**config.mk**
```make
export PLATFORM = ihp-sg13g2
export DESIGN_NAME = ids_lab05_rr_arbiter
export DESIGN_NICKNAME = d
export VERILOG_FILES = /design/src/rtl/ids_lab05_rr_arbiter_pkg.sv /design/src/rtl/ids_lab05_dec1to2_en.sv /design/src/rtl/ids_lab05_rr_arbiter.sv
export SDC_FILE = /design/constraint.sdc
export NUM_CORES = 1
export LEC_CHECK = 0
export BUFFER_PORTS_ARGS = -buffer_cell sg13g2_buf_2
export CAP_MARGIN = 5
export CORE_AREA = 20 20 83 86
export DETAILED_ROUTE_END_ITERATION = 12
export DIE_AREA = 0 0 103 106
export HOLD_SLACK_MARGIN = 0.03
export PLACE_DENSITY_LB_ADDON = 0.12
export SYNTH_ARGS = -nofsm -noshare
export SYNTH_HDL_FRONTEND = slang
export SYNTH_SLANG_ARGS = --single-unit
export TNS_END_PERCENT = 1
```
**constraint.sdc**
```tcl
create_clock -name clk -period 1.2 [get_ports clk]
set_input_delay 0.24 -clock clk [delete_from_list [all_inputs] [get_ports clk]]
set_output_delay 0.24 -clock clk [all_outputs]
set_load 0.01 [all_outputs]
```
**src/rtl/ids_lab05_rr_arbiter_pkg.sv**
```systemverilog
// ids_lab05_rr_arbiter_pkg
//   Shared definitions for the two-requester round-robin arbiter:
//   the FSM state encoding and the default hold limit.
package ids_lab05_rr_arbiter_pkg;

   typedef enum logic [1:0] {
      IDLE = 2'b00,
      OWN  = 2'b01,
      REL  = 2'b10
   } state_t;

   // Default maximum number of owned cycles before a waiting requester
   // may preempt the owner.
   localparam int MAX_HOLD_DEF = 8;

endpackage

```
**src/rtl/ids_lab05_dec1to2_en.sv**
```systemverilog
// ids_lab05_dec1to2_en
//   1-to-2 decoder with enable, used to build the one-hot grant.
//   A  : select input
//   E  : enable; both outputs low when E=0
//   D0 : high when E=1 and A=0
//   D1 : high when E=1 and A=1
module ids_lab05_dec1to2_en (
   input  logic A,
   input  logic E,
   output logic D0,
   output logic D1
);

   assign D0 = E & ~A;
   assign D1 = E &  A;

endmodule

```
**src/rtl/ids_lab05_rr_arbiter.sv**
```systemverilog
// ids_lab05_rr_arbiter
//   Two-requester round-robin arbiter with a bounded hold time.
//   A requester owns the resource until it signals done or drops its
//   request; if the other requester is waiting and the owner has held
//   for MAX_HOLD cycles, the owner is forcibly released (preempt pulse).
//   Every release passes through one REL cycle and one IDLE cycle.
//
//   Ports
//   clk     : clock, rising edge
//   rst     : asynchronous active-high reset
//   req     : req[i]=1 -> requester i wants the resource
//   done    : done[i]=1 -> requester i releases (only honoured for the owner)
//   gnt     : one-hot registered grant, 00 = no owner
//   gnt_id  : index of current or last owner
//   busy    : high while in OWN
//   preempt : one-cycle pulse in the REL cycle following a forced release
module ids_lab05_rr_arbiter
   import ids_lab05_rr_arbiter_pkg::*;
#(
   parameter int MAX_HOLD = MAX_HOLD_DEF,
   parameter int CW       = 4
) (
   input  logic       clk,
   input  logic       rst,
   input  logic [1:0] req,
   input  logic [1:0] done,
   output logic [1:0] gnt,
   output logic       gnt_id,
   output logic       busy,
   output logic       preempt
);

   localparam logic [CW-1:0] HOLD_LAST = CW'(MAX_HOLD - 1);

   state_t        state, state_nxt;
   logic          id_nxt;
   logic          pre_nxt;
   logic          prio;
   logic [CW-1:0] cnt;
   logic          dec0, dec1;

   // Next-state / next-owner evaluation. Kept combinational so the grant
   // decode can be registered in the same edge that enters OWN.
   always_comb begin
      state_nxt = state;
      id_nxt    = gnt_id;
      pre_nxt   = 1'b0;
      case (state)
         IDLE: begin
            if (req != 2'b00) begin
               state_nxt = OWN;
               id_nxt    = (req == 2'b11) ? prio : req[1];
            end
         end
         OWN: begin
            // Owner release (done or dropped request) wins over preemption,
            // so a simultaneous done is reported as a normal release.
            if (done[gnt_id] || !req[gnt_id]) begin
               state_nxt = REL;
            end else if ((cnt == HOLD_LAST) && req[~gnt_id]) begin
               state_nxt = REL;
               pre_nxt   = 1'b1;
            end
         end
         REL:     state_nxt = IDLE;
         default: state_nxt = IDLE;
      endcase
   end

   ids_lab05_dec1to2_en u_dec (
      .A  (id_nxt),
      .E  (state_nxt == OWN),
      .D0 (dec0),
      .D1 (dec1)
   );

   always_ff @(posedge clk or posedge rst) begin
      if (rst) begin
         state   <= IDLE;
         gnt     <= 2'b00;
         gnt_id  <= 1'b0;
         busy    <= 1'b0;
         preempt <= 1'b0;
         cnt     <= '0;
         prio    <= 1'b0;
      end else begin
         state   <= state_nxt;
         gnt_id  <= id_nxt;
         gnt     <= {dec1, dec0};
         busy    <= (state_nxt == OWN);
         preempt <= pre_nxt;
         case (state)
            OWN: begin
               // Hold counter saturates at the last allowed cycle.
               if (state_nxt == OWN && cnt != HOLD_LAST)
                  cnt <= cnt + 1'b1;
            end
            REL: begin
               cnt  <= '0;
               prio <= ~gnt_id;
            end
            default: ;
         endcase
      end
   end

endmodule
```
**ihp-sg13g2_excerpts/config.mk**
```make
# Some lines of ihp-sg13g2/config.mk
# A value set with ?= is a default, which the design's own settings replace.
export DONT_USE_CELLS += \
sg13g2_lgcp_1 \
sg13g2_sighold \
sg13g2_slgcp_1 \
sg13g2_dfrbp_2
export IO_PLACER_V ?= Metal2
export IO_PLACER_H ?= Metal3
export CORE_MARGIN ?= 17.5
export PLACE_DENSITY ?= 0.65
export MIN_ROUTING_LAYER    ?= Metal2
export MAX_ROUTING_LAYER    ?= Metal5
```
**ihp-sg13g2_excerpts/tech.lef**
```lef
# Some lines of ihp-sg13g2/lef/sg13g2_tech.lef
LAYER Metal1
  TYPE ROUTING ;
  DIRECTION HORIZONTAL ;
  PITCH 0.42 ;
  WIDTH 0.16 ;
END Metal1
LAYER Metal2
  TYPE ROUTING ;
  DIRECTION VERTICAL ;
  PITCH 0.48 ;
  WIDTH 0.20 ;
END Metal2
LAYER Metal3
  TYPE ROUTING ;
  DIRECTION HORIZONTAL ;
  PITCH 0.42 ;
  WIDTH 0.20 ;
END Metal3
LAYER Metal4
  TYPE ROUTING ;
  DIRECTION VERTICAL ;
  PITCH 0.48 ;
  WIDTH 0.20 ;
END Metal4
LAYER Metal5
  TYPE ROUTING ;
  DIRECTION HORIZONTAL ;
  PITCH 0.42 ;
  WIDTH 0.20 ;
END Metal5
# Some lines of ihp-sg13g2/lef/sg13g2_stdcell.lef
SITE CoreSite
  CLASS CORE ;
  SIZE 0.48 BY 3.78 ;
END CoreSite
```
**ihp-sg13g2_excerpts/setRC.tcl**
```tcl
# Some lines of ihp-sg13g2/setRC.tcl
# kohm/um and pF/um, for estimates until the routed wires are extracted.
set_layer_rc -layer Metal2 -resistance 2.53519E-03 -capacitance 1.69121E-04
set_layer_rc -layer Metal3 -resistance 1.54329E-03 -capacitance 1.82832E-04
set_layer_rc -layer Metal4 -resistance 6.31424E-04 -capacitance 1.66454E-04
set_layer_rc -layer Metal5 -resistance 6.84051E-04 -capacitance 8.57431E-05
set_wire_rc -signal -resistance 2.07259E-03 -capacitance 1.73072E-04
set_wire_rc -clock -resistance 2.48603E-03 -capacitance 1.44812E-04
```
**ihp-sg13g2_excerpts/cells.lib**
```liberty
/* An excerpt, not the whole library; the values are those that the flow read. It holds, for a
   selection of cell families, the type with the most total area after synthesis of the first run.
   It also covers part of the worst setup path after layout of the first run. Delay tables are given
   for some arcs of that path, cut to the rows and columns near its slews and loads. Of an arc's
   conditions, only those that set its delay on the path are kept. Other cells, attributes and
   tables are omitted. */
/* ihp-sg13g2/lib/sg13g2_stdcell_typ_1p20V_25C.lib */
library (sg13g2_stdcell_typ_1p20V_25C) {
  delay_model : table_lookup;
  capacitive_load_unit (1,pf);
  leakage_power_unit : "1pW";
  time_unit : "1ns";
  voltage_unit : "1V";
  nom_temperature : 25;
  nom_voltage : 1.2;
  operating_conditions (sg13g2_stdcell_typ_1p20V_25C) {
    process : 1;
    temperature : 25;
    voltage : 1.2;
  }
  lu_table_template (TIMING_DELAY_7x7ds1) {
    variable_1 : input_net_transition;
    variable_2 : total_output_net_capacitance;
  }
  cell (sg13g2_a21oi_1) {
    area : 9.072;
    cell_leakage_power : 114.477;
    pin (Y) {
      direction : "output";
      function : "!((A1*A2)+B1)";
    }
    pin (A1) {
      direction : "input";
      capacitance : 0.00301392;
    }
    pin (A2) {
      direction : "input";
      capacitance : 0.00304949;
    }
    pin (B1) {
      direction : "input";
      capacitance : 0.00287829;
    }
  }
  cell (sg13g2_a221oi_1) {
    area : 14.5152;
    pin (Y) {
      direction : "output";
      function : "!((A1*A2)+(B1*B2)+C1)";
      timing () {
        related_pin : "A1";
        timing_sense : negative_unate;
        timing_type : combinational;
        when : "(A2 * B1 * !B2 * !C1)";
        cell_rise (TIMING_DELAY_7x7ds1) {
          index_1 ("0.0186, 0.0966");
          index_2 ("0.001, 0.0234");
          values ( \
            "0.10679, 0.30735", \
            "0.135137, 0.3378" \
          );
        }
      }
    }
    pin (A1) {
      direction : "input";
      capacitance : 0.00296655;
    }
    pin (A2) {
      direction : "input";
      capacitance : 0.00300247;
    }
    pin (B1) {
      direction : "input";
      capacitance : 0.00292453;
    }
    pin (B2) {
      direction : "input";
      capacitance : 0.00302059;
    }
    pin (C1) {
      direction : "input";
      capacitance : 0.0028559;
    }
  }
  cell (sg13g2_and4_1) {
    area : 14.5152;
    pin (X) {
      direction : "output";
      function : "(A*B*C*D)";
      timing () {
        related_pin : "D";
        timing_sense : positive_unate;
        timing_type : combinational;
        cell_fall (TIMING_DELAY_7x7ds1) {
          index_1 ("0.0186, 0.0966, 0.174");
          index_2 ("0.001, 0.0234");
          values ( \
            "0.0755129, 0.13527", \
            "0.115428, 0.175677", \
            "0.143619, 0.205319" \
          );
        }
      }
    }
    pin (A) {
      direction : "input";
      capacitance : 0.00236977;
    }
    pin (B) {
      direction : "input";
      capacitance : 0.00249579;
    }
    pin (C) {
      direction : "input";
      capacitance : 0.00249119;
    }
    pin (D) {
      direction : "input";
      capacitance : 0.00249915;
    }
  }
  cell (sg13g2_dfrbpq_1) {
    area : 48.9888;
    cell_leakage_power : 510.516;
    pin (Q) {
      direction : "output";
      function : "IQ";
      timing () {
        related_pin : "CLK";
        timing_sense : non_unate;
        timing_type : rising_edge;
        cell_rise (TIMING_DELAY_7x7ds1) {
          index_1 ("0.0186, 0.0966, 0.174");
          index_2 ("0.0234, 0.039, 0.0648");
          values ( \
            "0.221556, 0.264872, 0.336742", \
            "0.259702, 0.303134, 0.374646", \
            "0.28525, 0.328671, 0.400172" \
          );
        }
      }
    }
    pin (CLK) {
      direction : "input";
      capacitance : 0.00276968;
    }
    pin (D) {
      direction : "input";
      capacitance : 0.00141962;
    }
    pin (RESET_B) {
      direction : "input";
      capacitance : 0.00508666;
    }
    ff (IQ,IQN) {
      clear : "RESET_B'";
      clocked_on : "CLK";
      next_state : "D";
    }
  }
  cell (sg13g2_mux2_2) {
    area : 19.9584;
    pin (X) {
      direction : "output";
      function : "(!S*A0)+(S*A1)";
      timing () {
        related_pin : "S";
        timing_sense : negative_unate;
        timing_type : combinational;
        when : "(A0 * !A1)";
        cell_fall (TIMING_DELAY_7x7ds1) {
          index_1 ("0.0186, 0.0966, 0.174");
          index_2 ("0.001, 0.0468");
          values ( \
            "0.15996, 0.238554", \
            "0.193317, 0.272163", \
            "0.214624, 0.293276" \
          );
        }
      }
    }
    pin (A0) {
      direction : "input";
      capacitance : 0.00277208;
    }
    pin (A1) {
      direction : "input";
      capacitance : 0.00287527;
    }
    pin (S) {
      direction : "input";
      capacitance : 0.00504218;
    }
  }
  cell (sg13g2_nand2_1) {
    area : 7.2576;
    cell_leakage_power : 81.2456;
    pin (Y) {
      direction : "output";
      function : "!(A*B)";
    }
    pin (A) {
      direction : "input";
      capacitance : 0.00288593;
    }
    pin (B) {
      direction : "input";
      capacitance : 0.00297812;
    }
  }
  cell (sg13g2_or3_1) {
    area : 12.7008;
    pin (X) {
      direction : "output";
      function : "(A+B+C)";
      timing () {
        related_pin : "C";
        timing_sense : positive_unate;
        timing_type : combinational;
        cell_fall (TIMING_DELAY_7x7ds1) {
          index_1 ("0.0186, 0.0966, 0.174");
          index_2 ("0.001, 0.0234, 0.039");
          values ( \
            "0.11264, 0.18736, 0.225768", \
            "0.141305, 0.216676, 0.254781", \
            "0.164365, 0.241043, 0.27962" \
          );
        }
      }
    }
    pin (A) {
      direction : "input";
      capacitance : 0.00259423;
    }
    pin (B) {
      direction : "input";
      capacitance : 0.00252763;
    }
    pin (C) {
      direction : "input";
      capacitance : 0.00240308;
    }
  }
}
```
== Use of the excerpt's cells after synthesis of the first run ==
{| class="wikitable"
|+ Cells by type
! library cell !! count !! total area (um^2)
|-
| dfrbpq_1 || 11 || 538.9
|-
| a21oi_1 || 7 || 63.5
|-
| nand2_1 || 6 || 43.5
|-
| a221oi_1 || 2 || 29.0
|-
| mux2_2 || 1 || 20.0
|-
| and4_1 || 1 || 14.5
|-
| or3_1 || 1 || 12.7
|-
| types not in the excerpt (15) || 29 || 263.1
|-
| all cells || 58 || 985.2
|}

== Worst setup path after layout of the first run, arc by arc ==
Extracted parasitics: loads include the wires, and delays are computed at the effective capacitance, not at the whole load.

* Path type: flip-flop to flip-flop
* Launch clock arrival: 0.1570 ns

{| class="wikitable"
|+ Arcs
! library cell !! pins !! edge in and out !! wire delay to the input (ns) !! input slew (ns) !! fanout !! load (pF) !! arc delay (ns)
|-
| dfrbpq_1 || CLK to Q || rise to rise || 0.0000 || 0.0577 || 7 || 0.0350 || 0.2724
|-
| mux2_2 || S to X || rise to fall || 0.0008 || 0.1471 || 1 || 0.0035 || 0.2115
|-
| and4_1 || D to X || fall to fall || 0.0000 || 0.0377 || 2 || 0.0087 || 0.1058
|-
| or3_1 || C to X || fall to fall || 0.0000 || 0.0397 || 3 || 0.0117 || 0.1561
|-
| a221oi_1 || A1 to Y || fall to rise || 0.0001 || 0.0604 || 1 || 0.0032 || 0.1422
|}

* Data arrival time: 1.0461 ns
* Data required time: 1.2206 ns
* Setup slack: 0.1744 ns

==> run metrics, run 1 <==
worst reg2reg startpoint gnt_id; WP buf/inv 0; setup TNS 0 ns; Starting Density 26.1%; Post-DP Area approximately 1100 um2; Worst path depth 4; Sw Ratio 25.4%; CTS max path bufs 2; Setup CP Type flip-flop to flip-flop; Iter 0 DRT Violations 27; most common cell in the synthesized netlist dfrbpq_1; Flop pwr share 65.1%; share of cells above drive strength 1 between 20% and 30%; initial antenna violation count 0; Pins Over Slew Limit 0; vias per cell 5.96; Min Clock Period, post-route 1.03 ns; CP delay by family, top flip-flops; first-pass GRT wire length between 2 and 3 mm; cell total after placement 69; Cell Area, Synth 985 um2; overall power 1.10 mW; final worst-path cycle share a little under nine tenths; total congestion overflow 0; measured slew at the worst slew-check pin 0.252 ns; flops & latches, synth 11; area leader, netlist dfrbpq_1; Warnings, synthesis 1; CTS tree done; final WL about 1.6 mm; Fin Hold WS approximately 0.27 ns; largest cells by area after synthesis dfrbpq_1 55%, a21oi_1 6.4%, nand2_1 4.4%; Comb power frac between 20% and 30%; TritonRoute pass-1 iters 4; Netlist cell types 22; Cell Pwr Density 989 nW/um2; die area about 11000 um2; input/output buffers 10; Vias about 440; RSZ-0062 raised after global routing false; crit path cell chain mux2_2, and4_1, or3_1, a221oi_1; Post-CTS Setup Bufs 0; Max VDD drop ~12 mV; status finished clean; Avg Cell Area, Syn between 15 and 20 um2; Worst Path Required 1.22 ns; Setup crit start gnt_id; pins over their fanout limit 0; CTS root buf buf_2; antenna viol nets, final 0; routability congestion estimate around 0.48; Tapcells 0; Clk Latency, worst-skew pair between 0.15 and 0.2 ns; Post-Synthesis Cells 58; post-DP HPWL approximately 1.3 mm; clk sinks 11; Worst setup endpoint gnt[1]; Final setup viols 0; DRC 0; min-delay worst type input pin to flip-flop; post-CTS sizing 0; crit path launch type flip-flop; number of global-route vias before repair 445; I/O Pins 11; CP max FO 7; endpoints failing hold 0; H-tree depth 1; Final Skew approximately 0.0092 ns; Crit. End Element flip-flop; hold_buf cts 0; worst endpoint data arrival time 1.05 ns; CP max stage cell dfrbpq_1; CORE AREA 3770 um2; routed length per instance around 23 um; syn_nets 64; Reg2Reg Depth 4; R2R Setup Slk between 0.15 and 0.2 ns; final instance area roughly 1100 um2; Site Rows 16; GRT Total Usage 2.26%; Final Instance Count excl. Fillers 73; Reg-to-Reg End gnt[1]; Die X about 100 um; CP peak stage delay 0.27 ns; final antenna diode count 0; Yosys top cell area share between 50% and 60%; commonest cells in the netlist 11 x dfrbpq_1, 7 x a21oi_1, 6 x nand2_1; ys flop type dfrbpq_1; Clk pwr share 11.6%; NetSw ~0.28 mW; largest net degree at the start of global routing 8; leakage 167 nW; Fmax between 900 and 1000 MHz; clk slew on worst S/H paths around 0.060 ns; Die Ht 106 um; Slew headroom about nine tenths; Max Cap Viol 0; Seq/Total Area, Yosys 54.7%; cts bufs inserted 3; Int Pwr between 0.8 and 0.9 mW; Area Growth Syn to Fin 13.4%; Layout Nets 80
[power by group through the flow]
| stage | clock network (mW) | logic, mW | registers, mW |
|---|---|---|---|
| 3_3_place_gp | 0 | 0.265 | 0.739 |
| 4_1_cts | 0.131 | 0.264 | 0.723 |
| 3_5_place_dp | 0 | 0.268 | 0.730 |
| 2_1_floorplan | 0 | 0.172 | 0.719 |
| 5_1_grt | 0.144 | 0.290 | 0.735 |
| 6_report | 0.128 | 0.258 | 0.719 |
[layer usage]
metal	global-route usage (%)	wire length (um)	part of all wire, %	up-vias
Metal1	-	-	-	239
Metal2	5.20	770	47	191
Metal5	0	0	0	-
Metal3	4.02	823	50	5
Metal4	0	49	3.0	0
[worst min path at each step]
stage,from,to,cells past startpoint
2_1_floorplan,cnt[3],cnt[3],2
3_3_place_gp,cnt[3],cnt[3],2
3_5_place_dp,cnt[3],cnt[3],2
4_1_cts,req[0],gnt[1],2
5_1_grt,req[0],gnt[1],2
6_report,req[0],gnt[1],2
[area by class of cell]
cell class	instances	area [um2]
Clock buffer	3	27.2
Clock inverter	1	5.44
Sequential cell	11	539
Timing Repair Buffer	11	99.8
Multi-Input combinational cell	42	419
Fill cell	266	2660
Inverter	5	27.2
[placed cells by master (no fill, tap or decap), drive strengths merged]
cell and n:
a21o 1, a21oi 7, a221oi 2, a22oi 1, and2 2, and3 1
and4 1, buf 14, dfrbpq 11, inv 6, mux2 2, nand2 6
nand2b 2, nand3 1, nand3b 1, nor2 5, nor2b 4, nor3 2
nor4 1, o21ai 2, or3 1
[stage by stage]
step	setup WS, ns	utilization, %
2_1_floorplan	0.263	-
3_3_place_gp	0.122	28.7
3_5_place_dp	0.0885	28.7
4_1_cts	0.164	29.6
5_1_grt	0.110	29.6
6_report	0.174	29.6
[flip-flops by register name (all words and copies together) (netlist names)]
signal   count
gnt          2
cnt          4
busy         1
preempt      1
state        1
gnt_id       1
prio         1
[cells by family after synthesis]
family	synth area share, %
AOI/OAI and AO/OA	13.6
buffers and inverters	2.76
and+or+nand+nor	25.0
DFF	54.7
muxes	3.87
(Power assumes the default switching activity.)
==> run 2, diff against run 1 <==
Settings changed: SETUP_SLACK_MARGIN from default to 0.5.
==> run metrics, run 2 (same netlist as run 1, synthesis figures left out) <==
top flop regs cnt x4, gnt x2; input/output buffers 10; routability congestion estimate about 0.50; final WL between 1.5 and 2 mm; TritonRoute pass-1 iters 4; Int Pwr between 0.8 and 0.9 mW; overall power 1.14 mW; antenna viol nets, final 0; most common cell after layout, fill and taps aside buf_2; Site Rows 16; most frequent cells in the layout 14 x buf_2, 10 x dfrbpq_1, 7 x a21oi_1; Cell Pwr Density between 900 and 1000 nW/um2; die area between 10000 and 15000 um2; H-tree depth 1; Fin Hold WS 0.271 ns; post-DP HPWL roughly 1.3 mm; final antenna diode count 0; Final Skew 0.00634 ns; leakage ~160 nW; worst endpoint data arrival time 0.99 ns; clk sinks 11; filler cell count 263; Die X about 100 um; Sw Ratio 25.4%; CORE AREA ~3800 um2; RSZ-0062 raised after global routing true; cell total after placement around 70; Starting Density roughly a quarter; Max Cap Viol 0; crit path launch type flip-flop; Final Instance Count excl. Fillers 79; Area Growth Syn to Fin 18.8%; I/O Pins 11; measured slew at the worst slew-check pin about 0.22 ns; Largest register FFs 4; clk slew on worst S/H paths about 0.060 ns; CTS root buf buf_2; CTS tree done; final worst-path cycle share 80.7%; Final setup viols 0; Die Ht about 110 um; GRT Total Usage ~2.4%; Comb power frac between 20% and 30%; first-pass GRT wire length roughly 2.7 mm; Min Clock Period, post-route approximately 0.97 ns; vias per cell between 5 and 6; status finished clean; Largest Register cnt; Iter 0 DRT Violations 41; share of cells above drive strength 1 24.1%; Vias between 400 and 500; number of global-route vias before repair around 490; Clk Latency, worst-skew pair around 0.17 ns; Max VDD drop between 3 and 4 mV; initial antenna violation count 0; Pins Over Slew Limit 0; endpoints failing hold 0; Post-DP Area ~1100 um2; Crit. End Element flip-flop; Slew headroom 91.3%; Fmax 1030 MHz; pins over their fanout limit 0; final instance area approximately 1200 um2; cts bufs inserted 3; setup TNS 0 ns; Tapcells 0; NetSw 0.289 mW; Setup CP Type flip-flop to flip-flop; Clk pwr share between 10% and 20%; largest net degree at the start of global routing 9; routed length per instance around 22 um; DRC 0; Worst Path Required approximately 1.2 ns; CP max FO 5; total congestion overflow 0; CTS max path bufs 2; min-delay worst type input pin to flip-flop; Flop pwr share a little over three fifths; Layout Nets 86
-- run 2: cell types whose count changed in the layout (fill, tap and decap cells not counted), sizes merged --
cell	before	now
buf	14	20
-- run 2: power by group through the flow --
stage	clock network [mW]	registers, mW	logic [mW]
2_1_floorplan	0	0.722	0.172
3_3_place_gp	0	0.737	0.271
3_5_place_dp	0	0.732	0.263
4_1_cts	0.134	0.718	0.296
5_1_grt	0.150	0.727	0.333
6_report	0.128	0.716	0.294
-- run 2: repair_timing --
| action | CTS | global route |
|---|---|---|
| setup endpoints to repair | 11 | 14 |
| hold buffers | 0 | 0 |
| resized for setup | 2 | 0 |
| pin swaps | 1 | 3 |
| setup buffers | 4 | 2 |
-- run 2: path summary, 6_finish.rpt --
path,cells after the start,slack (ns),from,end
worst max-delay path,4,0.23,gnt_id,gnt[1]
worst min-delay path,2,0.27,req[0],gnt[1]
worst max register to register,4,0.23,gnt_id,gnt[1]
worst min register to register,2,0.30,prio,prio
max in group asynchronous,3,0.61,rst,cnt[2]
min in group asynchronous,2,0.45,rst,preempt
-- run 2: routing by layer --
| metal | routed length, um | track usage (%) | share of wire [%] | up-vias |
|---|---|---|---|---|
| Metal4 | 37 | 0 | 2.2 | 0 |
| Metal3 | 842 | 4.34 | 49 | 10 |
| Metal5 | 0 | 0 | 0 | - |
| Metal1 | - | - | - | 252 |
| Metal2 | 831 | 5.33 | 49 | 198 |
-- run 2: metrics by stage --
stage / setup slack (ns) / util [%]
final: 0.231 / 31.0
after global placement: 0.155 / 28.8
after floorplan: 0.301 / -
after global routing: 0.189 / 31.0
after detailed placement: 0.112 / 28.8
after CTS: 0.247 / 30.6
-- run 2: area by class of cell --
class	instances	area, um2	share of cell area [%]
Sequential cell	11	541	46.2
Multi-Input combinational cell	42	426	36.4
Clock inverter	1	5.44	0.465
Inverter	5	27.2	2.33
Timing Repair Buffer	17	143	12.2
Clock buffer	3	27.2	2.33
-- run 2: critical path, stage by stage, from the launching register on --
cell and delay (ns):
dfrbpq_2 0.22, mux2_2 0.18, and4_1 0.09, or3_1 0.17, a221oi_1 0.16
==> run 3, diff against run 2 <==
Clock period 1.2 ns to 0.9 ns, I/O delays scaled along.
==> run metrics, run 3 (same netlist as run 1, synthesis figures left out) <==
Final Skew roughly 0.0042 ns; CP max FO 5; top flop regs cnt x4, gnt x2; hold_buf cts 0; cts bufs inserted 3; Max Cap Viol 0; Die Ht between 100 and 150 um; clk sinks 11; CTS tree done; number of global-route vias before repair just under 500; Reg2Reg Depth 4; input/output buffers 10; CTS max path bufs 2; Int Pwr approximately 1.2 mW; die area roughly 11000 um2; final instance area around 1300 um2; Largest Register cnt; crit path launch type flip-flop; final setup margin -0.0249 ns; Sw Ratio 25.1%; failing checks negative setup slack; Crit. End Element flip-flop; Layout Nets 98; Min Clock Period, post-route roughly 0.92 ns; Setup crit start gnt_id; Metal3 wire len ~760 um; measured slew at the worst slew-check pin about 0.15 ns; Worst setup endpoint gnt[1]; pins over their fanout limit 0; I/O Pins 11; NetSw 0.414 mW; final WL about 1.8 mm; status finished with violations; Largest register FFs 4; routability congestion estimate between 0.4 and 0.5; Metal4 WL post-DR ~15 um; worst reg2reg startpoint gnt_id; Flop pwr share approximately 57%; most frequent cells in the layout 15 x buf_2, 14 x buf_1, 9 x dfrbpq_1, 7 x a21oi_1, 6 x nand2_1; Slew headroom roughly 94%; Area Growth Syn to Fin 33.3%; Reg-to-Reg End gnt[1]; GRT Total Usage 2.37%; wl on Metal2 ~980 um; endpoints failing hold 0; final worst-path cycle share 103%; Post-DP Area approximately 1200 um2; post-DP HPWL about 1.5 mm; Final Instance Count excl. Fillers between 90 and 100; CORE AREA 3770 um2; most common cell after layout, fill and taps aside buf_2; RSZ-0062 raised after global routing true; Clk Latency, worst-skew pair between 0.15 and 0.2 ns; TritonRoute pass-1 iters 3; Tapcells 0; Pins Over Slew Limit 0; total congestion overflow 0; share of cells above drive strength 1 roughly 29%; Comb power frac 32.8%; setup TNS -0.0249 ns; Site Rows 16; Vias about 480; antenna viol nets, final 0; CTS root buf buf_2; Worst Path Required slightly above 0.9 ns; worst endpoint data arrival time between 0.9 and 1 ns; clk slew on worst S/H paths 0.06 ns; final antenna diode count 0; first-pass GRT wire length about 2.7 mm; vias per cell roughly 5.2; cell total after placement 85; Clk pwr share roughly a tenth; Max VDD drop 7.96 mV; Final setup viols 1; Die X 103 um; leakage approximately 160 nW; Setup CP Type flip-flop to flip-flop; Fmax approximately 1100 MHz; Iter 0 DRT Violations 29; R2R Setup Slk -0.02 ns; H-tree depth 1; DRC 0; Cell Pwr Density about 1300 nW/um2; Starting Density 26.1%; Fin Hold WS between 0.2 and 0.3 ns; min-delay worst type input pin to asynchronous set/reset pin; initial antenna violation count 0; largest net degree at the start of global routing 8; routed length per instance between 15 and 20 um
-- run 3: layout make-up --
type / instances / area [um2]
Clock buffer: 3 / 27.2
Clock inverter: 1 / 5.44
Fill cell: 254 / 2460
Inverter: 5 / 30.8
Multi-Input combinational cell: 42 / 426
Sequential cell: 11 / 543
Timing Repair Buffer: 29 / 281
-- run 3: power groups by stage --
stage               Clock [mW]  Sequential, mW  Combinational, mW
floorplan                    0           0.963              0.229
finish                   0.170           0.939              0.542
global route             0.195           0.951              0.597
CTS                      0.181           0.938              0.533
detailed placement           0           0.945              0.454
global placement             0           0.946              0.461
-- run 3: worst min path at each step --
stage,startpoint,endpoint,slack (ns),depth (start not counted)
finish,rst,prio,0.27,2
global route,rst,prio,0.27,2
CTS,rst,prio,0.26,2
detailed placement,cnt[3],cnt[3],0.28,2
global placement,cnt[3],cnt[3],0.28,2
floorplan,cnt[3],cnt[3],0.26,2
-- run 3: critical path, cell delays in order (launching register included) --
cell and delay [ns]:
dfrbpq_2 0.22, mux2_2 0.18, and4_1 0.09, or3_1 0.14, a221oi_1 0.15
-- run 3: metal layers --
| layer | global-route usage, % | share of wire (%) | vias to the layer above |
|---|---|---|---|
| Metal5 | 0 | 0 | - |
| Metal4 | 0 | 0.85 | 0 |
| Metal3 | 3.95 | 43 | 2 |
| Metal2 | 5.79 | 56 | 198 |
| Metal1 | - | - | 275 |
-- run 3: through the flow --
| step | worst slack (ns) | total power [mW] | util [%] |
|---|---|---|---|
| global placement | -0.0931 | 1.41 | 32.3 |
| detailed placement | -0.0838 | 1.40 | 32.3 |
| finish | -0.0249 | 1.65 | 34.8 |
| CTS | -0.0473 | 1.65 | 34.3 |
| floorplan | 0.00948 | 1.19 | - |
| global route | -0.0891 | 1.74 | 34.8 |
-- run 3: repair_timing --
item                       4_1_cts  5_1_grt
gates cloned                     0        0
setup endpoints to repair       23       16
setup buffers                    0        2
pin swaps                        7        4
resized for setup                8        2
